**config.mk**
```make
export PLATFORM = asap7
export DESIGN_NAME = clause_bin_loader_flat
export DESIGN_NICKNAME = d
export VERILOG_FILES = /design/src/rtl/sat_pkg.sv /design/src/rtl/clause_bin_loader_if.sv /design/src/rtl/lit_row_pack.sv /design/src/rtl/clause_bin_loader.sv /design/src/flat_wrapper.sv
export SDC_FILE = /design/constraint.sdc
export NUM_CORES = 1
export LEC_CHECK = 0
export ABC_AREA = 1
export BUFFER_PORTS_ARGS = -buffer_cell BUFx2_ASAP7_75t_R
export CAP_MARGIN = 0
export CORE_MARGIN = 0.5
export CORE_UTILIZATION = 59
export CORNER = BC
export DETAILED_ROUTE_END_ITERATION = 10
export GPL_TIMING_DRIVEN = 0
export PLACE_DENSITY = 0.87
export REMOVE_ABC_BUFFERS = 1
export SLEW_MARGIN = 20
export SYNTH_ARGS = -nofsm -noshare
export SYNTH_HDL_FRONTEND = slang
export SYNTH_SLANG_ARGS = --single-unit
```
**constraint.sdc**
```tcl
# times in ps, capacitances in fF
create_clock -name clk -period 590 [get_ports clk]
set_clock_uncertainty 15 [all_clocks]
set_input_delay 59 -clock clk [delete_from_list [all_inputs] [get_ports clk]]
set_output_delay 59 -clock clk [all_outputs]
set_load 3 [all_outputs]
```
**src/rtl/sat_pkg.sv**
```systemverilog
// Shared literal codes, loader state encoding and field widths for the clause array path.
// Latency: n/a (declarations only).
// Backpressure: n/a (declarations only).
package sat_pkg;

  // Two-bit literal code per variable as stored in clause memory
  localparam int LIT_W = 2;
  localparam logic [LIT_W-1:0] LIT_NONE = 2'd0;
  localparam logic [LIT_W-1:0] LIT_POS  = 2'd1;
  localparam logic [LIT_W-1:0] LIT_NEG  = 2'd2;

  // Per-variable value field expected by clause_array: {1'b0, code}
  localparam int VAR_VAL_W = 3;

  typedef enum logic [2:0] {
    ST_IDLE,
    ST_REQ,
    ST_WAIT,
    ST_WRITE,
    ST_CLEAR,
    ST_LWRITE,
    ST_DONE
  } loader_state_e;

endpackage

```
**src/rtl/clause_bin_loader_if.sv**
```systemverilog
// Bundles the loader's control, clause-memory read port and clause_array write port.
// Latency: n/a (wiring only).
// Backpressure: none; the memory side is a strobe/valid pair with one read outstanding.
interface clause_bin_loader_if #(
  parameter int NUM_CLAUSES = 8,
  parameter int NUM_VARS    = 8,
  parameter int WIDTH_C_LEN = 4,
  parameter int ADDR_W      = 8
);
  import sat_pkg::*;

  localparam int CNT_W = $clog2(NUM_CLAUSES + 1);

  // Control
  logic                           start_i;
  logic [ADDR_W-1:0]              base_addr_i;
  logic [CNT_W-1:0]               n_clauses_i;
  logic                           busy_o;
  logic                           done_o;

  // Clause memory read port
  logic                           mem_rd_o;
  logic [ADDR_W-1:0]              mem_addr_o;
  logic [NUM_VARS*LIT_W-1:0]      mem_rdata_i;
  logic                           mem_rvalid_i;

  // clause_array write port
  logic [NUM_CLAUSES-1:0]         wr_o;
  logic [WIDTH_C_LEN:0]           clause_len_o;
  logic [NUM_VARS*VAR_VAL_W-1:0]  var_value_o;

  // Learnt clause insertion
  logic                           learnt_req_i;
  logic [NUM_VARS*LIT_W-1:0]      learnt_lits_i;
  logic [NUM_CLAUSES-1:0]         insert_index_i;
  logic                           learnt_ack_o;
  logic                           learnt_full_o;

  // Loader side
  modport master (
    input  start_i, base_addr_i, n_clauses_i,
    input  mem_rdata_i, mem_rvalid_i,
    input  learnt_req_i, learnt_lits_i, insert_index_i,
    output busy_o, done_o,
    output mem_rd_o, mem_addr_o,
    output wr_o, clause_len_o, var_value_o,
    output learnt_ack_o, learnt_full_o
  );

  // Environment side (memory, clause_array, solver control)
  modport slave (
    output start_i, base_addr_i, n_clauses_i,
    output mem_rdata_i, mem_rvalid_i,
    output learnt_req_i, learnt_lits_i, insert_index_i,
    input  busy_o, done_o,
    input  mem_rd_o, mem_addr_o,
    input  wr_o, clause_len_o, var_value_o,
    input  learnt_ack_o, learnt_full_o
  );

endinterface

```
**src/rtl/lit_row_pack.sv**
```systemverilog
// Sanitizes a row of 2-bit literal codes, expands each to 3 bits and counts live literals.
// Latency: combinational.
// Backpressure: none.
module lit_row_pack
  import sat_pkg::*;
#(
  parameter int NUM_VARS    = 8,
  parameter int WIDTH_C_LEN = 4
) (
  input  logic [NUM_VARS*LIT_W-1:0]     lits_i,
  output logic [NUM_VARS*VAR_VAL_W-1:0] var_value_o,
  output logic [WIDTH_C_LEN:0]          clause_len_o
);

  localparam int LEN_W = WIDTH_C_LEN + 1;

  // Reserved code 3 collapses to "none" so it neither reaches the array nor counts
  always_comb begin
    var_value_o  = '0;
    clause_len_o = '0;
    for (int i = 0; i < NUM_VARS; i++) begin
      if ((lits_i[i*LIT_W +: LIT_W] == LIT_POS) || (lits_i[i*LIT_W +: LIT_W] == LIT_NEG)) begin
        var_value_o[i*VAR_VAL_W +: VAR_VAL_W] = {1'b0, lits_i[i*LIT_W +: LIT_W]};
        clause_len_o = clause_len_o + LEN_W'(1);
      end else begin
        var_value_o[i*VAR_VAL_W +: VAR_VAL_W] = {1'b0, LIT_NONE};
      end
    end
  end

endmodule

```
**src/rtl/clause_bin_loader.sv**
```systemverilog
// Loads one bin of clauses from clause memory into clause_array, zero-fills spare rows, and inserts learnt clauses.
// Latency: 3 cycles per clause at 1-cycle memory latency, 1 per cleared row, +1 for done; learnt write 1 cycle.
// Backpressure: none downstream; waits on mem_rvalid_i with one read outstanding; start/learnt requests while busy are dropped.
module clause_bin_loader
  import sat_pkg::*;
#(
  parameter int NUM_CLAUSES = 8,
  parameter int NUM_VARS    = 8,
  parameter int WIDTH_C_LEN = 4,
  parameter int ADDR_W      = 8
) (
  input  logic          clk,
  input  logic          rst,
  clause_bin_loader_if.master bus
);

  localparam int CNT_W = $clog2(NUM_CLAUSES + 1);

  loader_state_e                  state_q;
  logic [ADDR_W-1:0]              base_q;
  logic [CNT_W-1:0]               n_q;
  logic [CNT_W-1:0]               row_q;

  logic                           mem_rd_q;
  logic [ADDR_W-1:0]              mem_addr_q;
  logic [NUM_CLAUSES-1:0]         wr_q;
  logic [WIDTH_C_LEN:0]           len_q;
  logic [NUM_VARS*VAR_VAL_W-1:0]  vv_q;
  logic                           ack_q;
  logic                           full_q;
  logic                           busy_q;
  logic                           done_q;

  logic [NUM_VARS*LIT_W-1:0]      pack_in;
  logic [NUM_VARS*VAR_VAL_W-1:0]  pack_vv;
  logic [WIDTH_C_LEN:0]           pack_len;
  logic [CNT_W-1:0]               n_clamp_d;
  logic [CNT_W-1:0]               row_d;
  logic [NUM_CLAUSES-1:0]         lowest_slot_d;

  function automatic logic [NUM_CLAUSES-1:0] row_onehot(input logic [CNT_W-1:0] r);
    row_onehot = {{(NUM_CLAUSES-1){1'b0}}, 1'b1} << r;
  endfunction

  // Learnt literals are only consumed on the IDLE->LWRITE edge; every other capture is memory data
  assign pack_in = (state_q == ST_IDLE) ? bus.learnt_lits_i : bus.mem_rdata_i;

  lit_row_pack #(
    .NUM_VARS    (NUM_VARS),
    .WIDTH_C_LEN (WIDTH_C_LEN)
  ) u_pack (
    .lits_i       (pack_in),
    .var_value_o  (pack_vv),
    .clause_len_o (pack_len)
  );

  assign n_clamp_d     = (bus.n_clauses_i > CNT_W'(NUM_CLAUSES)) ? CNT_W'(NUM_CLAUSES) : bus.n_clauses_i;
  assign row_d         = row_q + CNT_W'(1);
  // Two's-complement trick isolates the lowest free slot so the write is always one-hot
  assign lowest_slot_d = bus.insert_index_i & (~bus.insert_index_i + NUM_CLAUSES'(1));

  // Loader FSM; every output is set on the edge that enters the state it belongs to
  always_ff @(posedge clk or negedge rst) begin
    if (!rst) begin
      state_q    <= ST_IDLE;
      base_q     <= '0;
      n_q        <= '0;
      row_q      <= '0;
      mem_rd_q   <= 1'b0;
      mem_addr_q <= '0;
      wr_q       <= '0;
      len_q      <= '0;
      vv_q       <= '0;
      ack_q      <= 1'b0;
      full_q     <= 1'b0;
      busy_q     <= 1'b0;
      done_q     <= 1'b0;
    end else begin
      mem_rd_q <= 1'b0;
      wr_q     <= '0;
      len_q    <= '0;
      vv_q     <= '0;
      ack_q    <= 1'b0;
      full_q   <= 1'b0;
      done_q   <= 1'b0;
      unique case (state_q)
        ST_IDLE: begin
          if (bus.start_i) begin
            base_q <= bus.base_addr_i;
            n_q    <= n_clamp_d;
            row_q  <= '0;
            busy_q <= 1'b1;
            if (n_clamp_d != '0) begin
              state_q    <= ST_REQ;
              mem_rd_q   <= 1'b1;
              mem_addr_q <= bus.base_addr_i;
            end else begin
              state_q <= ST_CLEAR;
              wr_q    <= row_onehot('0);
            end
          end else if (bus.learnt_req_i) begin
            if (bus.insert_index_i != '0) begin
              state_q <= ST_LWRITE;
              busy_q  <= 1'b1;
              wr_q    <= lowest_slot_d;
              len_q   <= pack_len;
              vv_q    <= pack_vv;
              ack_q   <= 1'b1;
            end else begin
              full_q <= 1'b1;
            end
          end
        end
        ST_REQ: begin
          state_q <= ST_WAIT;
        end
        ST_WAIT: begin
          if (bus.mem_rvalid_i) begin
            state_q <= ST_WRITE;
            wr_q    <= row_onehot(row_q);
            len_q   <= pack_len;
            vv_q    <= pack_vv;
          end
        end
        ST_WRITE: begin
          row_q <= row_d;
          if (row_d < n_q) begin
            state_q    <= ST_REQ;
            mem_rd_q   <= 1'b1;
            mem_addr_q <= base_q + ADDR_W'(row_d);
          end else if (n_q < CNT_W'(NUM_CLAUSES)) begin
            state_q <= ST_CLEAR;
            wr_q    <= row_onehot(row_d);
          end else begin
            state_q <= ST_DONE;
            done_q  <= 1'b1;
          end
        end
        ST_CLEAR: begin
          if (row_q == CNT_W'(NUM_CLAUSES - 1)) begin
            state_q <= ST_DONE;
            done_q  <= 1'b1;
          end else begin
            row_q <= row_d;
            wr_q  <= row_onehot(row_d);
          end
        end
        ST_LWRITE, ST_DONE: begin
          state_q <= ST_IDLE;
          busy_q  <= 1'b0;
        end
        default: begin
          state_q <= ST_IDLE;
          busy_q  <= 1'b0;
        end
      endcase
    end
  end

  assign bus.mem_rd_o      = mem_rd_q;
  assign bus.mem_addr_o    = mem_addr_q;
  assign bus.wr_o          = wr_q;
  assign bus.clause_len_o  = len_q;
  assign bus.var_value_o   = vv_q;
  assign bus.learnt_ack_o  = ack_q;
  assign bus.learnt_full_o = full_q;
  assign bus.busy_o        = busy_q;
  assign bus.done_o        = done_q;

endmodule

```
**src/flat_wrapper.sv**
```systemverilog
// flat-port wrapper written by rule: the top's interface ports become plain ports
module clause_bin_loader_flat import sat_pkg::*;
#(
  parameter int NUM_CLAUSES = 8,
  parameter int NUM_VARS    = 8,
  parameter int WIDTH_C_LEN = 4,
  parameter int ADDR_W      = 8
)
  (clk, rst, bus_start_i, bus_base_addr_i, bus_n_clauses_i, bus_mem_rdata_i, bus_mem_rvalid_i, bus_learnt_req_i, bus_learnt_lits_i, bus_insert_index_i, bus_busy_o, bus_done_o, bus_mem_rd_o, bus_mem_addr_o, bus_wr_o, bus_clause_len_o, bus_var_value_o, bus_learnt_ack_o, bus_learnt_full_o);
  clause_bin_loader_if #(.NUM_CLAUSES(NUM_CLAUSES), .NUM_VARS(NUM_VARS), .WIDTH_C_LEN(WIDTH_C_LEN), .ADDR_W(ADDR_W)) bus_i ();
  input  logic clk;
  input  logic rst;
  input wire logic [$bits(bus_i.start_i)-1:0] bus_start_i;
  input wire logic [$bits(bus_i.base_addr_i)-1:0] bus_base_addr_i;
  input wire logic [$bits(bus_i.n_clauses_i)-1:0] bus_n_clauses_i;
  input wire logic [$bits(bus_i.mem_rdata_i)-1:0] bus_mem_rdata_i;
  input wire logic [$bits(bus_i.mem_rvalid_i)-1:0] bus_mem_rvalid_i;
  input wire logic [$bits(bus_i.learnt_req_i)-1:0] bus_learnt_req_i;
  input wire logic [$bits(bus_i.learnt_lits_i)-1:0] bus_learnt_lits_i;
  input wire logic [$bits(bus_i.insert_index_i)-1:0] bus_insert_index_i;
  output wire logic [$bits(bus_i.busy_o)-1:0] bus_busy_o;
  output wire logic [$bits(bus_i.done_o)-1:0] bus_done_o;
  output wire logic [$bits(bus_i.mem_rd_o)-1:0] bus_mem_rd_o;
  output wire logic [$bits(bus_i.mem_addr_o)-1:0] bus_mem_addr_o;
  output wire logic [$bits(bus_i.wr_o)-1:0] bus_wr_o;
  output wire logic [$bits(bus_i.clause_len_o)-1:0] bus_clause_len_o;
  output wire logic [$bits(bus_i.var_value_o)-1:0] bus_var_value_o;
  output wire logic [$bits(bus_i.learnt_ack_o)-1:0] bus_learnt_ack_o;
  output wire logic [$bits(bus_i.learnt_full_o)-1:0] bus_learnt_full_o;
  assign bus_i.start_i = bus_start_i;
  assign bus_i.base_addr_i = bus_base_addr_i;
  assign bus_i.n_clauses_i = bus_n_clauses_i;
  assign bus_i.mem_rdata_i = bus_mem_rdata_i;
  assign bus_i.mem_rvalid_i = bus_mem_rvalid_i;
  assign bus_i.learnt_req_i = bus_learnt_req_i;
  assign bus_i.learnt_lits_i = bus_learnt_lits_i;
  assign bus_i.insert_index_i = bus_insert_index_i;
  assign bus_busy_o = bus_i.busy_o;
  assign bus_done_o = bus_i.done_o;
  assign bus_mem_rd_o = bus_i.mem_rd_o;
  assign bus_mem_addr_o = bus_i.mem_addr_o;
  assign bus_wr_o = bus_i.wr_o;
  assign bus_clause_len_o = bus_i.clause_len_o;
  assign bus_var_value_o = bus_i.var_value_o;
  assign bus_learnt_ack_o = bus_i.learnt_ack_o;
  assign bus_learnt_full_o = bus_i.learnt_full_o;
  clause_bin_loader #(.NUM_CLAUSES(NUM_CLAUSES), .NUM_VARS(NUM_VARS), .WIDTH_C_LEN(WIDTH_C_LEN), .ADDR_W(ADDR_W)) u_core (.clk(clk), .rst(rst), .bus(bus_i));
endmodule
```
**asap7_excerpts/config.mk**
```make
# Excerpt of asap7/config.mk
# The design's config.mk overrides what is set with ?=.
export DONT_USE_CELLS          = *x1p*_ASAP7* *xp*_ASAP7*
export DONT_USE_CELLS          += SDF* ICG*
export IO_PLACER_H             ?= M4
export IO_PLACER_V             ?= M5
export PLACE_DENSITY ?= 0.60
export MIN_ROUTING_LAYER       ?= M2
export MIN_CLK_ROUTING_LAYER   ?= M4
export MAX_ROUTING_LAYER       ?= M7
```
**asap7_excerpts/tech.lef**
```lef
# Excerpt of asap7/lef/asap7_tech_1x_201209.lef
LAYER M2
  TYPE ROUTING ;
  DIRECTION HORIZONTAL ;
  WIDTH 0.018 ;
  PITCH 0.045 0.036 ;
END M2
LAYER M3
  TYPE ROUTING ;
  DIRECTION VERTICAL ;
  PITCH 0.036 ;
  WIDTH 0.018 ;
END M3
LAYER M4
  TYPE ROUTING ;
  DIRECTION HORIZONTAL ;
  PITCH 0.048 ;
  WIDTH 0.024 ;
END M4
LAYER M5
  TYPE ROUTING ;
  DIRECTION VERTICAL ;
  PITCH 0.048 ;
  WIDTH 0.024 ;
END M5
LAYER M6
  TYPE ROUTING ;
  DIRECTION HORIZONTAL ;
  PITCH 0.064 ;
  WIDTH 0.032 ;
END M6
LAYER M7
  TYPE ROUTING ;
  DIRECTION VERTICAL ;
  PITCH 0.064 ;
  WIDTH 0.032 ;
  TYPE ROUTING ;
  DIRECTION VERTICAL ;
END M7
# Excerpt of asap7/lef/asap7sc7p5t_28_R_1x_220121a.lef
SITE asap7sc7p5t
  CLASS CORE ;
  SIZE 0.054 BY 0.270 ;
END asap7sc7p5t
```
**asap7_excerpts/setRC.tcl**
```tcl
# Excerpt of asap7/setRC.tcl
# Resistance in kohm and capacitance in fF, per um of wire. Final timing uses extracted values instead.
set_layer_rc -layer M2 -resistance 4.62311E-02 -capacitance 1.84542E-01
set_layer_rc -layer M3 -resistance 3.63251E-02 -capacitance 1.53955E-01
set_layer_rc -layer M4 -resistance 2.03083E-02 -capacitance 1.89434E-01
set_layer_rc -layer M5 -resistance 1.93005E-02 -capacitance 1.71593E-01
set_layer_rc -layer M6 -resistance 1.18619E-02 -capacitance 1.76146E-01
set_layer_rc -layer M7 -resistance 1.25311E-02 -capacitance 1.47030E-01
set_wire_rc -signal -resistance 3.23151E-02 -capacitance 1.73323E-01
set_wire_rc -clock -resistance 5.13971E-02 -capacitance 1.44549E-01
```
**asap7_excerpts/cells.lib**
```liberty
/* An excerpt, not the whole library; the values are those that the flow read. It holds, for a
   selection of cell families, the type with the most total area after synthesis of run 1. It also
   covers part of the worst setup path after layout of run 1. Delay tables are given for some arcs
   of that path, cut to the rows and columns near its slews and loads. Where several tables fit an
   arc's edges, the slowest sets its delay; tables that set no delay on this path are left out.
   Further tables are examples, with their first few index points only. Units and nominal
   conditions, the same in each file, are given once. Everything else is left out. */
/* asap7/lib/NLDM/asap7sc7p5t_AO_RVT_FF_nldm_211120.lib.gz */
library (asap7sc7p5t_AO_RVT_FF_nldm_211120) {
  delay_model : table_lookup;
  capacitive_load_unit (1,ff);
  leakage_power_unit : "1pW";
  time_unit : "1ps";
  voltage_unit : "1V";
  input_threshold_pct_fall : 50;
  input_threshold_pct_rise : 50;
  nom_temperature : 0;
  nom_voltage : 0.77;
  output_threshold_pct_fall : 50;
  output_threshold_pct_rise : 50;
  slew_lower_threshold_pct_fall : 10;
  slew_lower_threshold_pct_rise : 10;
  slew_upper_threshold_pct_fall : 90;
  slew_upper_threshold_pct_rise : 90;
  operating_conditions (PVT_0P77V_0C) {
    process : 1;
    temperature : 0;
    voltage : 0.77;
  }
  cell (AO21x1_ASAP7_75t_R) {
    area : 0.08748;
    leakage_power () {
      value : 82.0151;
    }
    pin (Y) {
      direction : output;
      function : "(A1 * A2) + (B)";
    }
    pin (A1) {
      direction : input;
      capacitance : 0.620008;
    }
    pin (A2) {
      direction : input;
      capacitance : 0.634173;
    }
    pin (B) {
      direction : input;
      capacitance : 0.634463;
    }
  }
}
/* asap7/lib/NLDM/asap7sc7p5t_INVBUF_RVT_FF_nldm_220122.lib.gz */
library (asap7sc7p5t_INVBUF_RVT_FF_nldm_211120) {
  lu_table_template (delay_template_7x7_x1) {
    variable_1 : input_net_transition;
    variable_2 : total_output_net_capacitance;
  }
  cell (INVx1_ASAP7_75t_R) {
    area : 0.04374;
    leakage_power () {
      value : 32.6162;
    }
    pin (Y) {
      direction : output;
      function : "!A";
      timing () {
        related_pin : "A";
        timing_sense : negative_unate;
        timing_type : combinational;
        cell_fall (delay_template_7x7_x1) {
          index_1 ("10, 20, 40");
          index_2 ("0.72, 1.44, 2.88");
          values ( \
            "5.91043, 7.93671, 11.3697", \
            "7.4414, 10.1602, 14.3589", \
            "9.35102, 13.0167, 18.6943" \
          );
        }
      }
    }
    pin (A) {
      direction : input;
      capacitance : 0.683716;
    }
  }
}
/* asap7/lib/NLDM/asap7sc7p5t_OA_RVT_FF_nldm_211120.lib.gz */
library (asap7sc7p5t_OA_RVT_FF_nldm_211120) {
  lu_table_template (delay_template_7x7_x1) {
    variable_1 : input_net_transition;
    variable_2 : total_output_net_capacitance;
  }
  cell (OAI21x1_ASAP7_75t_R) {
    area : 0.11664;
    leakage_power () {
      value : 91.5746;
    }
    pin (Y) {
      direction : output;
      function : "(!A1 * !A2) + (!B)";
      timing () {
        related_pin : "A1";
        timing_sense : negative_unate;
        timing_type : combinational;
        cell_fall (delay_template_7x7_x1) {
          index_1 ("10, 20, 40");
          index_2 ("1.44, 2.88");
          values ( \
            "8.20331, 11.2231", \
            "9.48916, 12.9308", \
            "11.4134, 15.4485" \
          );
        }
      }
    }
    pin (A1) {
      direction : input;
      capacitance : 1.23921;
    }
    pin (A2) {
      direction : input;
      capacitance : 1.07892;
    }
    pin (B) {
      direction : input;
      capacitance : 1.37889;
    }
  }
}
/* asap7/lib/NLDM/asap7sc7p5t_SIMPLE_RVT_FF_nldm_211120.lib.gz */
library (asap7sc7p5t_SIMPLE_RVT_FF_nldm_250407) {
  lu_table_template (delay_template_7x7) {
    variable_1 : input_net_transition;
    variable_2 : total_output_net_capacitance;
  }
  cell (AND3x1_ASAP7_75t_R) {
    area : 0.08748;
    cell_leakage_power : 64.4823;
    leakage_power () {
      value : 64.4823;
    }
    pin (Y) {
      direction : output;
      function : "(A * B * C)";
    }
    pin (A) {
      direction : input;
      capacitance : 0.653322;
    }
    pin (B) {
      direction : input;
      capacitance : 0.612447;
    }
    pin (C) {
      direction : input;
      capacitance : 0.645417;
    }
  }
  cell (AND4x2_ASAP7_75t_R) {
    area : 0.11664;
    pin (Y) {
      direction : output;
      function : "(A * B * C * D)";
      timing () {
        related_pin : "B";
        timing_sense : positive_unate;
        timing_type : combinational;
        cell_rise (delay_template_7x7) {
          index_1 ("20, 40");
          index_2 ("1.44, 2.88, 5.76");
          values ( \
            "28.0405, 31.3066, 36.6259", \
            "31.7898, 35.1173, 40.4947" \
          );
        }
      }
    }
    pin (A) {
      direction : input;
      capacitance : 0.656848;
    }
    pin (B) {
      direction : input;
      capacitance : 0.613642;
    }
    pin (C) {
      direction : input;
      capacitance : 0.611367;
    }
    pin (D) {
      direction : input;
      capacitance : 0.629098;
    }
  }
  cell (FAx1_ASAP7_75t_R) {
    area : 0.20412;
    pin (CON) {
      direction : output;
      function : "(!A * !B) + (!A * !CI) + (!B * !CI)";
    }
    pin (SN) {
      direction : output;
      function : "(A * B * !CI) + (A * !B * CI) + (!A * B * CI) + (!A * !B * !CI)";
      timing () {
        related_pin : "B";
        timing_sense : positive_unate;
        timing_type : combinational;
        when : "(!A * CI)";
        cell_fall (delay_template_7x7) {
          index_1 ("10, 20");
          index_2 ("2.88, 5.76, 11.52");
          values ( \
            "54.5155, 89.7752, 159.843", \
            "57.5141, 92.8292, 163.034" \
          );
        }
      }
    }
    pin (A) {
      direction : input;
      capacitance : 2.04328;
    }
    pin (B) {
      direction : input;
      capacitance : 2.24198;
    }
    pin (CI) {
      direction : input;
      capacitance : 1.65129;
    }
  }
  cell (NAND3x1_ASAP7_75t_R) {
    area : 0.16038;
    pin (Y) {
      direction : output;
      function : "(!A) + (!B) + (!C)";
      timing () {
        related_pin : "B";
        timing_sense : negative_unate;
        timing_type : combinational;
        cell_rise (delay_template_7x7) {
          index_1 ("5, 10, 20");
          index_2 ("2.88, 5.76");
          values ( \
            "15.2673, 22.9821", \
            "16.8746, 24.6439", \
            "20.2144, 28.0145" \
          );
        }
      }
    }
    pin (A) {
      direction : input;
      capacitance : 1.42068;
    }
    pin (B) {
      direction : input;
      capacitance : 1.38196;
    }
    pin (C) {
      direction : input;
      capacitance : 1.33341;
    }
  }
  cell (XOR2x1_ASAP7_75t_R) {
    area : 0.17496;
    pin (Y) {
      direction : output;
      function : "(A * !B) + (!A * B)";
      timing () {
        related_pin : "B";
        timing_sense : positive_unate;
        timing_type : combinational;
        when : "!A";
        cell_fall (delay_template_7x7) {
          index_1 ("20, 40, 80, 160");
          index_2 ("1.44, 2.88, 5.76, 11.52");
          values ( \
            "21.6601, 24.0273, 28.0597, 35.1769", \
            "26.4645, 28.917, 33.0271, 40.3051", \
            "33.3687, 35.9359, 40.1299, 47.4863", \
            "43.3797, 46.1625, 50.6076, 58.0786" \
          );
        }
      }
    }
    pin (A) {
      direction : input;
      capacitance : 1.70045;
    }
    pin (B) {
      direction : input;
      capacitance : 1.69692;
    }
  }
}
/* asap7/lib/NLDM/asap7sc7p5t_SEQ_RVT_FF_nldm_220123.lib */
library (asap7sc7p5t_SEQ_RVT_FF_nldm_220123) {
  lu_table_template (delay_template_7x7) {
    variable_1 : input_net_transition;
    variable_2 : total_output_net_capacitance;
  }
  power_lut_template (passive_power_template_7x1) {
    variable_1 : input_transition_time;
  }
  cell (DFFASRHQNx1_ASAP7_75t_R) {
    area : 0.37908;
    leakage_power () {
      value : 190.671;
    }
    pin (QN) {
      direction : output;
      function : "IQN";
      timing () {
        related_pin : "CLK";
        timing_sense : non_unate;
        timing_type : rising_edge;
        cell_fall (delay_template_7x7) {
          index_1 ("20, 40");
          index_2 ("5.76, 11.52");
          values ( \
            "60.73, 76.2625", \
            "64.8754, 80.4174" \
          );
        }
      }
    }
    pin (CLK) {
      direction : input;
      capacitance : 0.503152;
      internal_power () {
        when : "(!D * !RESETN * !SETN * !QN)";
        rise_power (passive_power_template_7x1) {
          index_1 ("5, 10, 20");
          values ( \
            "0.3345, 0.32966, 0.324972" \
          );
        }
      }
    }
    pin (D) {
      direction : input;
      capacitance : 0.623429;
    }
    pin (RESETN) {
      direction : input;
      capacitance : 0.802909;
    }
    pin (SETN) {
      direction : input;
      capacitance : 1.16446;
    }
    ff (IQN,IQNN) {
      clear : "!SETN";
      clocked_on : "CLK";
      next_state : "!D";
      preset : "!RESETN";
    }
  }
}
```
==> Yosys cells after proc, flatten, opt, wreduce, memory -nomap -nowiden <==
Cells that the tools add are included.
{ "totals": {"elab_cells": 152, "out_inout_bits": 50, "inputBits": 57, "ff_bits": 69} }
{ "classes": {"n_bitwise": 3, "add_sub_neg": 10, "reduce_logical": 19, "mux": 73, "shift": 2, "n_eq_ne": 29, "n_lt_le_gt_ge": 3} }
{ "ops": {"columns": ["operator", "n"], "rows": [
  ["8-bit 2-to-1 mux", 10],
  ["5-bit 2-to-1 mux", 11],
  ["24-bit 2-to-1 mux", 2],
  ["24-bit one-hot mux with 2 select lines", 1],
  ["23-bit 2-to-1 mux", 2],
  ["5-bit by 1-bit adder with 5-bit output (second input constant)", 7],
  ["8-bit one-hot mux with 4 select lines", 1],
  ["3-bit 2-to-1 mux", 7],
  ["1-bit 2-to-1 mux", 19],
  ["2-bit 2-to-1 mux", 9],
  ["2-bit by 1-bit == test with 1-bit output (second input constant)", 8],
  ["2-bit == test (second input constant)", 8],
  ["16-bit 2-to-1 mux", 1],
  ["8-bit one-hot mux with 2 select lines", 1],
  ["1-bit by 4-bit left shift with 8-bit output (first input constant)", 2],
  ["3-bit one-hot mux with 5 select lines", 1],
  ["4-bit 2-to-1 mux", 3],
  ["4-bit one-hot mux with 3 select lines", 1],
  ["5-bit one-hot mux with 2 select lines", 1],
  ["8-bit by 1-bit adder with 8-bit output (second input constant)", 1],
  ["8-bit by 4-bit adder with 8-bit output", 1],
  ["8-bit AND", 1],
  ["1-bit logical OR", 8],
  ["2-bit != test (second input constant)", 4],
  ["22 further kinds", 29]
]} }

==> Logic depth before layout (Yosys ltp) <==
Gate-level depths: netlist of run 1.
{ "logic_depth": {"depth_word": 23, "ltp_mapped": 17, "mapped_depth_nobuf": 16} }

==> Hierarchy <==
From an unflattened synthesis of run 1, not the netlist that was laid out.
{ "unflattened": {"hier_cells": 536, "area_unflattened_um2": 66.704} }
{ "modules_own_cells": {"columns": ["module", "cells_each", "n_inst", "area_per_inst_um2"], "rows": [
  ["clause_bin_loader", 470, 1, 60.317],
  ["lit_row_pack", 66, 1, 6.386]
]} }

==> Worst setup path before layout of run 1 <==
Ideal clock, no wire load.
{ "synth_timing": {"path_type": "register to register", "from": "register u_core.state_q[0]", "to": "register u_core.len_q[3] (netlist: u_core.bus.clause_len_o[3])", "path_slack_ps": 201.7, "arrival_time_ps": 358.4, "path_buffers": 1, "stages_incl_launch_ff": 15, "period_less_slack_ps": 388.3, "path_cell_list": "DFFASRHQNx1 AND2x4 NAND2x2 BUFx12f OAI21x1 XOR2x2 NAND2x1 AOI21x1 OAI21x1 NAND3x1 INVx1 FAx1 XOR2x1 XOR2x1 AND4x2"} }
{ "synth_between": {"elab_chain_cells": 23, "word_cells_on_any_way": 47, "classes_between": "7 x add/sub; 17 x eq/ne; 14 x mux; 9 x reduce/logical"} }
{ "synth_rtl": {"columns": ["element", "line_no", "text"], "rows": [
  ["start: declaration", "clause_bin_loader.sv:19", "loader_state_e state_q;"],
  ["start signal: assignment", "clause_bin_loader.sv:65", "state_q <= ST_IDLE;"],
  ["start signal: assignment", "clause_bin_loader.sv:94", "state_q <= ST_REQ;"],
  ["start signal: assignment", "clause_bin_loader.sv:98", "state_q <= ST_CLEAR;"],
  ["3-bit zero test", "clause_bin_loader.sv:46, clause_bin_loader.sv:86", null],
  ["16-bit 2-to-1 mux", "clause_bin_loader.sv:46", "assign pack_in = (state_q == ST_IDLE) ? bus.learnt_lits_i : bus.mem_rdata_i;"],
  ["2-bit by 1-bit == test with 1-bit output or 2-bit == test (tied branches)", "lit_row_pack.sv:22", "if ((lits_i[i*LIT_W +: LIT_W] == LIT_POS) || (lits_i[i*LIT_W +: LIT_W] == LIT_NEG)) begin"],
  ["1-bit logical OR", "lit_row_pack.sv:22", null],
  ["1-bit 2-to-1 mux", "lit_row_pack.sv:22", null],
  ["5-bit by 1-bit adder with 5-bit output", "lit_row_pack.sv:24", "clause_len_o = clause_len_o + LEN_W'(1);"],
  ["5-bit 2-to-1 mux", "lit_row_pack.sv:22", null],
  ["5-bit by 1-bit adder with 5-bit output", "lit_row_pack.sv:24", null],
  ["[... 7 more ...]", null, null],
  ["5-bit by 1-bit adder with 5-bit output", "lit_row_pack.sv:24", null],
  ["5-bit 2-to-1 mux", "lit_row_pack.sv:22", null],
  ["5-bit by 1-bit adder with 5-bit output", "lit_row_pack.sv:24", null],
  ["5-bit 2-to-1 mux", "lit_row_pack.sv:22", null],
  ["5-bit 2-to-1 mux", "clause_bin_loader.sv:102", "if (bus.insert_index_i != '0) begin"],
  ["5-bit 2-to-1 mux", "clause_bin_loader.sv:101", "end else if (bus.learnt_req_i) begin"],
  ["5-bit 2-to-1 mux", "clause_bin_loader.sv:88", "if (bus.start_i) begin"],
  ["5-bit one-hot mux with 2 select lines (*)", "clause_bin_loader.sv:86", "unique case (state_q)"],
  ["end signal: assignment", "clause_bin_loader.sv:106", "len_q <= pack_len;"],
  ["end signal: assignment", "clause_bin_loader.sv:121", "len_q <= pack_len;"],
  ["end: declaration", "clause_bin_loader.sv:27", "logic [WIDTH_C_LEN:0] len_q;"]
]} }
Every way passes the cells marked *; elsewhere a longest branch is shown, timed or not.
A chain may end at the register's enable or synchronous reset.

==> Worst setup path after layout of run 1 <==
{ "layout_timing": {"from": "register u_core.state_q[2]", "to": "register u_core.len_q[3] (netlist: u_core.bus.clause_len_o[3])"} }
Same word-level chain as after synthesis.

==> Cells and area after synthesis of run 1, for the excerpt's cell types <==
{ "synth_cell_usage": {"columns": ["lib_cell", "n", "total_area_um2"], "rows": [
  ["DFFASRHQNx1", 60, 22.745],
  ["INVx1", 116, 5.074],
  ["OAI21x1", 31, 3.616],
  ["AND3x1", 40, 3.499],
  ["AO21x1", 36, 3.149],
  ["FAx1", 4, 0.816],
  ["XOR2x1", 3, 0.525],
  ["NAND3x1", 2, 0.321],
  ["AND4x2", 1, 0.117],
  ["other types (24)", 170, 17.642],
  ["total", 463, 57.504]
]} }

==> Worst setup path after layout of run 1, arc by arc <==
Loads are pin plus wire capacitance. Wire resistance can move a delay away from a plain table lookup.
{ "layout_launch": {"path_type": "register to register", "launch_clk_at_ps": 45.3} }
{ "layout_path_arcs": {"columns": ["lib_cell", "arc", "edge_in_out", "wire_delay_in_ps", "in_slew_ps", "fanout", "load_fF", "cell_delay_ps", "out_arrival_ps"], "rows": [
  ["DFFASRHQNx1", "CLK to QN", "rise to fall", 0.0, 25.8, 8, 8.89, 69.7, 115.0],
  ["NAND2x2", "A to Y", "fall to rise", 1.3, 58.6, 33, 35.07, 67.5, 183.8],
  ["OAI21x1", "A2 to Y", "rise to fall", 5.0, 124.2, 4, 3.91, 25.8, 214.5],
  ["XOR2x2", "B to Y", "fall to rise", 0.6, 37.6, 4, 4.66, 37.5, 252.5],
  ["NAND2x1", "A to Y", "rise to fall", 0.4, 19.4, 3, 3.75, 14.4, 267.4],
  ["AOI21x1", "A1 to Y", "fall to rise", 0.6, 22.3, 1, 1.36, 11.9, 279.8],
  ["OAI21x1", "A1 to Y", "rise to fall", 0.1, 20.2, 2, 2.80, 12.7, 292.6],
  ["NAND3x1", "B to Y", "fall to rise", 0.2, 19.1, 3, 3.12, 20.5, 313.3],
  ["INVx1", "A to Y", "rise to fall", 0.2, 29.0, 1, 2.35, 14.4, 327.9],
  ["FAx1", "B to SN", "fall to fall", 0.2, 18.6, 3, 3.29, 61.6, 389.7],
  ["XOR2x1", "B to Y", "fall to fall", 0.3, 68.1, 3, 4.11, 35.5, 425.4],
  ["XOR2x1", "A to Y", "fall to rise", 0.3, 36.4, 4, 4.23, 23.8, 449.6],
  ["AND4x2", "B to Y", "rise to rise", 0.2, 34.3, 1, 1.02, 29.7, 479.5]
]} }
{ "layout_capture": {"arrival_time_ps": 479.6, "required_time_ps": 607.5, "path_slack_ps": 127.9} }

==> results.yml, run 1 <==
timing:
  period_minus_slack_ps: 462
  setup_ws_ps: 128
  fmax_mhz: 2160
  tns_ps: 0
  tightest_slew_ps: 192
  fin_crit_sh: 0.783
  rsz0062_at_grt: "false"
  relSlewSlack: 0.399
  hold_violations: 0
  slew_viol_final: 0
  finalSetupViolations: 0
place:
  gp_congestion: 0.560
  portBuffers: 97
  post_dp_cell_area_um2: 67.9
  dp_hpwl_um: 798
  place_ws_ps: 135
power:
  finalPower_mw: 1.23
  p_seq_frac: 0.192
  p_sw_frac: 0.513
  irDropWorstVdd_v: 0.00569
  power_density_nw_per_um2: 17600
  combinationalPowerShare: 0.722
  p_leak_nw: 32.8
  intPower_mw: 0.597
  p_sw_mw: 0.630
  clockPowerShare: 0.086
logic_synthesis:
  avgSynthCellArea_um2: 0.124
  synth_top_area_frac: 0.396
  synth_top_area_cell: "DFFASRHQNx1"
  ys_async_sr_fraction: 1.00
  synth-seq-cells: 60
  synth_seq_area_share: 0.396
  synth.distinct_cells: 33
  syn_area_um2: 57.5
  synthFlopType: "DFFASRHQNx1"
  synth_warnings: 1
  postSynthCellCount: 463
  synth_top_cells_by_area: "DFFASRHQNx1, INVx1, OAI21x1"
route:
  drt_iter0_markers: 45
  drcViolationCount: 0
  avgViaCountPerCell: 6.15
  via_count: 4269
  routed_wl_um: 995
  post_drt_wl_per_cell_um: 1.43
  drt_pass1_iterations: 2
  antenna_left: 0
worst_hold_path:
  hp-class: "primary input to register"
global_routing:
  first_global_vias: 4349
  grt_use_m4: 0.0275
  grt_max_degree: 61
  m2_usage: 0.207
  grt_usage: 0.108
  use_m3: 0.247
  gr-total-overflow: 0
  grt_pass1_wl_mm: 1.73
  grt.busiest_layer: "M3"
cells_and_area:
  final_nets: 678
  final_cell_mix: "INVx1, BUFx2, DFFASRHQNx1, TIEHIx1, AND3x1"
  drive_above_1_share: 0.264
  final_area_um2: 69.5
  final_util: 0.728
  num-fill-cells: 538
  synthToLayoutAreaGrowth_pct: 20.9
  final_common_cell: "INVx1"
  antenna_cells: 0
clock_network:
  cts_tree: "done"
  numCtsBuffers: 9
  clockRootBuffer: "BUFx2"
  clk_pin_slew_ps: 27
  cts_resized: 0
  cts-htree-levels: 3
  clkSinkCount: 60
  cts-hold-fix-buffers: 0
  insertion_delay_ps: 46
  cts_max_path_buffers: 2
  cts_setup_buffers: 0
die:
  core_region_area_um2: 95.5
  ios: 107
  fp.dieW_um: 10.9
  rows: 36
  start_util: 0.602
  fp.dieH_um: 10.9
  die-area_um2: 118
critical_path:
  crit_chain: "NAND2x2, OAI21x1, XOR2x2, NAND2x1, AOI21x1, OAI21x1, NAND3x1, INVx1, FAx1, XOR2x1, XOR2x1, AND4x2"
  required_ps: 607
  r2r_slack_ps: 128
  crit_buf_inv: 1
  cp_max_fo: 33
  cp-end-kind: "register"
  cp.arrival_ps: 480
  max_stage_delay_ps: 70
  cp_top_family: "simple AND/OR/NAND/NOR gates"
  slowest_stage: "DFFASRHQNx1"
  crit_path_start_kind: "register"
  worstSetupPathType: "register to register"
flow_run:
  cap_violations: 0
outcome:
  status: "finished, final reports clean"
-- final timing paths --
check,start,cells after the start,end
min,bus_n_clauses_i[1],2,u_core.n_q[1]
min reg2reg,u_core.n_q[3],1,u_core.n_q[3]
max,u_core.state_q[2],12,u_core.bus.clause_len_o[3]
max reg2reg,u_core.state_q[2],12,u_core.bus.clause_len_o[3]
min in group asynchronous,rst,1,u_core.bus.wr_o[4]
max in group asynchronous,rst,1,u_core.bus.var_value_o[16]
-- area by class of cell --
cell class / count / area [um^2] / share of cell area
inverters: 117 / 5.13 / 0.0738
well taps: 72 / 2.10 / 0.0302
repair buffers: 97 / 7.07 / 0.102
multi-input cells: 263 / 27.8 / 0.400
tie cells: 69 / 3.02 / 0.0434
clock buffers: 10 / 0.889 / 0.0128
clock inverters: 6 / 0.758 / 0.0109
flip-flops and latches: 60 / 22.7 / 0.327
-- Yosys cell counts, types with 2 or more instances --
cell	count
AO21x1	36
OAI21x1	31
AND4x1	4
NAND2x1	21
DFFASRHQNx1	60
XNOR2x2	6
OR2x2	3
NOR3x1	3
OA21x2	16
AO221x1	6
AND2x2	11
AND3x1	40
INVx1	116
AOI21x1	15
AO32x1	4
MAJx2	2
NAND3x1	2
XOR2x2	9
BUFx2	19
XOR2x1	3
AO22x1	6
FAx1	4
NOR2x1	36
-- logic make-up after synthesis --
logic type | after synthesis | share of synthesized area
fa+ha+maj | 6 | 0.0188
xor+xnor | 18 | 0.0510
other cells | 2 | 0.00152
flops | 60 | 0.396
compound gates | 114 | 0.213
simple gates | 125 | 0.200
buf+inv | 138 | 0.119
-- routing by layer --
layer  part of all wire  wire length [um]
M5                0.049                49
M4                0.075                75
M7                    0                 0
M6                    0                 0
M2                 0.32               318
M3                 0.55               551
-- power by group through the flow --
stage,sequential (mW),combinational (mW),clock [mW]
3_3_place_gp,0.239,0.864,0
2_1_floorplan,0.235,0.783,0
3_5_place_dp,0.240,0.884,0
6_report,0.236,0.885,0.105
4_1_cts,0.236,0.885,0.106
5_1_grt,0.239,0.926,0.111
-- stage by stage --
stage	hold slack, ps	instances
2_1_floorplan	27.1	509
3_3_place_gp	29.8	678
3_5_place_dp	30.0	678
4_1_cts	6.07	694
5_1_grt	4.07	694
6_report	7.36	694
-- registers in the layout (all words and copies together) (netlist names) --
signal	count
u_core.bus.learnt_ack_o	1
u_core.bus.done_o	1
u_core.bus.wr_o	8
u_core.bus.mem_addr_o	8
u_core.bus.learnt_full_o	1
u_core.bus.mem_rd_o	1
u_core.base_q	8
u_core.n_q	4
u_core.state_q	3
u_core.bus.busy_o	1
u_core.bus.var_value_o	16
u_core.bus.clause_len_o	4
u_core.row_q	4
No activity file was read; power rests on OpenSTA's default activity.
==> inputs of run 2 (changes only) <==
CORE_UTILIZATION = 50   (was 59)
PLACE_DENSITY = 0.79   (was 0.87)
clock period = 410 ps   (was 590 ps; I/O delays follow)
==> results.yml, run 2 (synthesized netlist as in run 1, its figures left out) <==
global_routing:
  grt_max_degree: 61
  first_global_vias: 4292
  grt_pass1_wl_mm: 1.76
  gr-total-overflow: 0
  grt_usage: 0.0990
timing:
  fmax_mhz: 2510
  tightest_slew_ps: 190
  finalSetupViolations: 0
  relSlewSlack: 0.406
  rsz0062_at_grt: "false"
  setup_ws_ps: 12.3
  hold_violations: 0
  fin_crit_sh: 0.970
  period_minus_slack_ps: 398
  slew_viol_final: 0
  tns_ps: 0
cells_and_area:
  antenna_cells: 0
  drive_above_1_share: 0.288
  final_nets: 701
  final_cell_mix: "INVx1, BUFx2, DFFASRHQNx1, TIEHIx1, AND3x1"
  largest_reg_flops: 16
  final_common_cell: "INVx1"
  synthToLayoutAreaGrowth_pct: 24.7
worst_hold_path:
  hp-class: "primary input to register"
route:
  via_count: 4364
  dr_wl_m4_um: 85
  drt_iter0_markers: 73
  routed_wl_mm: 1.05
  drcViolationCount: 0
  antenna_left: 0
  post_drt_wl_per_cell_um: 1.45
  m3WireLength_um: 577
  drt_pass1_iterations: 4
  avgViaCountPerCell: 6.04
  wl_m2_um: 332
power:
  irDropWorstVdd_v: 0.0100
  power_density_nw_per_um2: 25600
  p_leak_nw: 34.7
critical_path:
  cp_max_fo: 13
  cp-end-kind: "register"
  worstSetupPathType: "register to register"
  required_ps: 427
  crit_path_start_kind: "register"
  cp.arrival_ps: 415
die:
  die-area_um2: 137
  fp.dieW_um: 11.7
  rows: 39
  ios: 107
  core_region_area_um2: 112
  fp.dieH_um: 11.7
  start_util: 0.513
place:
  gp_congestion: 0.553
  place_ws_ps: -46.3
  portBuffers: 97
  dp_hpwl_um: 802
flow_run:
  cap_violations: 0
clock_network:
  cts-htree-levels: 3
  clockRootBuffer: "BUFx4"
  numCtsBuffers: 9
  cts_max_path_buffers: 2
  cts_tree: "done"
  cts_resized: 0
  clk_pin_slew_ps: 15
  insertion_delay_ps: 46
  clkSinkCount: 60
outcome:
  status: "finished, final reports clean"
[run 2: timing repair]
| action | in CTS | in global routing |
|---|---|---|
| endpoints found under the setup margin | 3 | 3 |
| endpoints found under the hold margin | 16 | 0 |
| pin swaps | 2 | 0 |
| hold buffers | 17 | 0 |
| setup buffers | 3 | 2 |
| cloned | 1 | 0 |
[run 2: layout make-up]
class,instances,area [um^2]
tap,78,2.27
clock inverter,3,0.219
sequential,60,22.7
timing repair buffer,119,8.86
multi-input combinational,264,27.9
inverter,117,5.13
tie,69,3.02
fill,626,40.3
clock buffer,13,1.57
[run 2: routing by layer]
metal,vias to the layer above,part of all wire,global-route usage
M1,1725,-,-
M4,79,0.081,0.0250
M7,-,0,0
M6,0,0,0
M3,263,0.55,0.225
M5,0,0.049,0.0383
M2,2297,0.32,0.192
[run 2: power by group]
group          total (mW)  internal (mW)  leakage, nW  switching, mW
Sequential          0.336          0.282         6.42         0.0544
Clock               0.180         0.0971         1.41         0.0834
Combinational        1.32          0.553         26.8          0.764
[run 2: per-stage QoR]
| stage | area, um^2 | util | power (mW) | instances | hold WS, ps |
|---|---|---|---|---|---|
| after floorplan | 58.7 | - | 1.47 | 509 | 9.10 |
| after global placement | 68.0 | 0.607 | 1.59 | 684 | 29.7 |
| after detailed placement | 68.0 | 0.607 | 1.61 | 684 | 29.9 |
| after CTS | 71.5 | 0.638 | 1.83 | 721 | 0.900 |
| after global routing | 71.7 | 0.640 | 1.91 | 723 | 0.458 |
| final | 71.7 | 0.640 | 1.83 | 723 | 2.31 |
[run 2: worst max-delay path, cell delays in order (launching register included)]
cell and delay [ps]:
DFFASRHQNx1 55, AND2x4 24, NAND2x2 7, BUFx6f 16, OAI21x1 20, XOR2x2 35, NAND2x1 14, AOI21x1 12
OAI21x1 13, NAND3x1 21, INVx1 13, FAx1 31, BUFx3 20, XOR2x1 23, XOR2x1 28, AND4x2 29
[run 2: worst paths after layout]
path	startpoint	endpoint	slack, ps	depth (start not counted)
max	u_core.state_q[0]	u_core.bus.clause_len_o[3]	12	15
min	bus_mem_rvalid_i	u_core.state_q[1]	2	3
max reg2reg	u_core.state_q[0]	u_core.bus.clause_len_o[3]	12	15
min reg2reg	u_core.n_q[3]	u_core.n_q[3]	30	1
max in group asynchronous	rst	u_core.bus.var_value_o[19]	326	1
min in group asynchronous	rst	u_core.bus.wr_o[4]	20	1
==> inputs of run 3 (changes only) <==
--- a/config.mk
+++ b/config.mk
@@ -6,5 +6,4 @@
 export NUM_CORES = 1
 export LEC_CHECK = 0
-export ABC_AREA = 1
 export BUFFER_PORTS_ARGS = -buffer_cell BUFx2_ASAP7_75t_R
 export CAP_MARGIN = 0
==> constraint.sdc (replaced) <==
# times in ps, capacitances in fF
create_clock -name clk -period 410 [get_ports clk]
set_clock_uncertainty 15 [all_clocks]
set_input_delay 123 -clock clk [delete_from_list [all_inputs] [get_ports clk]]
set_output_delay 123 -clock clk [all_outputs]
set_load 3 [all_outputs]
==> results.yml, run 3 <==
die:
  ios: 107
  core_region_area_um2: 117
  fp.dieW_um: 11.9
  rows: 40
  die-area_um2: 142
  start_util: 0.508
  fp.dieH_um: 11.9
clock_network:
  clockRootBuffer: "BUFx4"
  cts_tree: "done"
  cts_max_path_buffers: 2
  cts-htree-levels: 3
  numCtsBuffers: 9
  clk_pin_slew_ps: 15
  cts-hold-fix-buffers: 0
  insertion_delay_ps: 46
  clkSinkCount: 60
cells_and_area:
  register_area_um2: 22.7
  largest_reg_flops: 16
  multi_input_area_um2: 30.9
  final_cell_mix: "BUFx2, INVx1, DFFASRHQNx1, TIEHIx1, AO21x1"
  final_util: 0.614
  drive_above_1_share: 0.344
  synthToLayoutAreaGrowth_pct: 20.9
  antenna_cells: 0
  num-fill-cells: 651
  final_nets: 682
  final_common_cell: "BUFx2"
logic_synthesis:
  synth-seq-cells: 60
  synthFlopType: "DFFASRHQNx1"
  synth_warnings: 1
  synth_top_area_cell: "DFFASRHQNx1"
  synth.most_common_cell: "INVx1"
  synth_seq_area_share: 0.382
  synth_top_cells_by_area: "DFFASRHQNx1, AO21x1, INVx1"
  avgSynthCellArea_um2: 0.128
  synth.distinct_cells: 44
  ys_async_sr_fraction: 1.00
  synth_top_area_frac: 0.382
  postSynthCellCount: 465
  syn_area_um2: 59.6
  yosys-top-cells-count: "INVx1, DFFASRHQNx1, AO21x1, AND3x1"
route:
  post_drt_wl_per_cell_um: 1.61
  drt_pass1_iterations: 4
  antenna_left: 0
  drcViolationCount: 0
  via_count: 4541
  routed_wl_mm: 1.13
  drt_iter0_markers: 63
  avgViaCountPerCell: 6.44
power:
  power_density_nw_per_um2: 21100
  p_sw_mw: 0.660
  irDropWorstVdd_v: 0.00839
  combinationalPowerShare: 0.661
  p_leak_nw: 37.9
  p_seq_frac: 0.225
  p_sw_frac: 0.434
  intPower_mw: 0.860
  clockPowerShare: 0.115
timing:
  hold_violations: 0
  period_minus_slack_ps: 398
  fmax_mhz: 2510
  finalSetupViolations: 0
  rsz0062_at_grt: "false"
  relSlewSlack: 0.364
  fin_crit_sh: 0.970
  tightest_slew_ps: 203
  slew_viol_final: 0
  tns_ps: 0
global_routing:
  first_global_vias: 4331
  gr-total-overflow: 0
  grt_usage: 0.101
  grt_max_degree: 61
  grt_pass1_wl_mm: 1.82
critical_path:
  cp.arrival_ps: 415
  crit_path_start_kind: "register"
  cp-end-kind: "register"
  worstSetupPathType: "register to register"
  cp_max_fo: 21
  required_ps: 427
outcome:
  status: "finished, final reports clean"
place:
  dp_hpwl_um: 857
  gp_congestion: 0.591
  portBuffers: 97
flow_run:
  cap_violations: 0
worst_hold_path:
  hp-class: "register to register"
## run 3: cell types whose count changed after synthesis, moves of 5 or more
cell     before  now
XNOR2x2       6   12
AND2x2       11   28
AO22x1        6    1
INVx1       116   88
OR3x1         1   28
AO21x1       36   51
OAI21x1      31    8
OA211x2       0    6
NOR2x1       36   20
NAND2x1      21   11
## run 3: worst paths after layout
path / startpoint / endpoint / slack (ps) / cells after the start
max: u_core.state_q[0] / u_core.bus.clause_len_o[1] / 12 / 13
min: u_core.n_q[0] / u_core.n_q[0] / 24 / 1
max reg2reg: u_core.state_q[0] / u_core.bus.clause_len_o[1] / 12 / 13
min reg2reg: u_core.n_q[0] / u_core.n_q[0] / 24 / 1
max in group asynchronous: rst / u_core.bus.wr_o[7] / 240 / 1
min in group asynchronous: rst / u_core.bus.var_value_o[1] / 98 / 1
## run 3: final cells by class
| cell class | count | area share |
|---|---|---|
| tap | 80 | 0.0324 |
| timing repair buffer | 101 | 0.103 |
| clock inverter | 3 | 0.00324 |
| clock buffer | 12 | 0.0203 |
| tie | 69 | 0.0419 |
| multi-input combinational | 291 | 0.429 |
| inverter | 89 | 0.0545 |
| sequential | 60 | 0.316 |
## run 3: logic make-up after synthesis
kind of cell | Yosys count | share of synthesized area
buffers and inverters | 113 | 0.101
flip-flops | 60 | 0.382
AO/OA/AOI/OAI | 111 | 0.202
XOR/XNOR | 26 | 0.0703
adder cells (fa/ha/maj) | 5 | 0.0159
other | 2 | 0.00147
AND/OR/NAND/NOR | 148 | 0.227
## run 3: through the flow
step           worst slack, ps  instance area [um^2]  instances  hold slack, ps  power (mW)
6_report                  12.2                  72.0        705            24.2        1.52
5_1_grt                   2.39                  72.0        705            25.3        1.58
4_1_cts                   1.92                  71.8        704            24.1        1.51
3_5_place_dp             -73.9                  69.8        685            23.9        1.31
3_3_place_gp             -64.4                  69.8        685            23.6        1.30
2_1_floorplan            -34.7                  60.4        508            21.3        1.18
## run 3: layer usage
layer | routed length (um) | vias up | track usage
M6 | 0 | 0 | 0
M1 | - | 1749 | -
M3 | 577 | 314 | 0.214
M4 | 118 | 82 | 0.0255
M2 | 371 | 2396 | 0.207
M5 | 65 | 0 | 0.0490
M7 | 0 | - | 0
## run 3: worst max-delay path, stage by stage (launching register included)
cell	delay [ps]
DFFASRHQNx1	65
AND3x4	42
OR2x2	25
OA211x2	29
OR3x2	29
AOI21x1	17
NOR2x1	10
AND2x2	17
FAx1	44
BUFx3	19
BUFx3	15
XOR2x2	25
XOR2x2	22
NOR2x2	6
## run 3: what timing repair did
action | 4_1_cts | 5_1_grt
resized for setup | 0 | 1
pin swaps | 1 | 1
cloned | 0 | 1
setup buffers | 4 | 0
hold endpoints to repair | 0 | 0
endpoints found under the setup margin | 3 | 3
## run 3: power groups by stage
stage	Combinational (mW)	Sequential, mW	Clock [mW]
detailed placement	0.963	0.350	0
floorplan	0.836	0.342	0
finish	1.00	0.342	0.174
global route	1.05	0.346	0.183
CTS	0.997	0.340	0.176
global placement	0.951	0.349	0
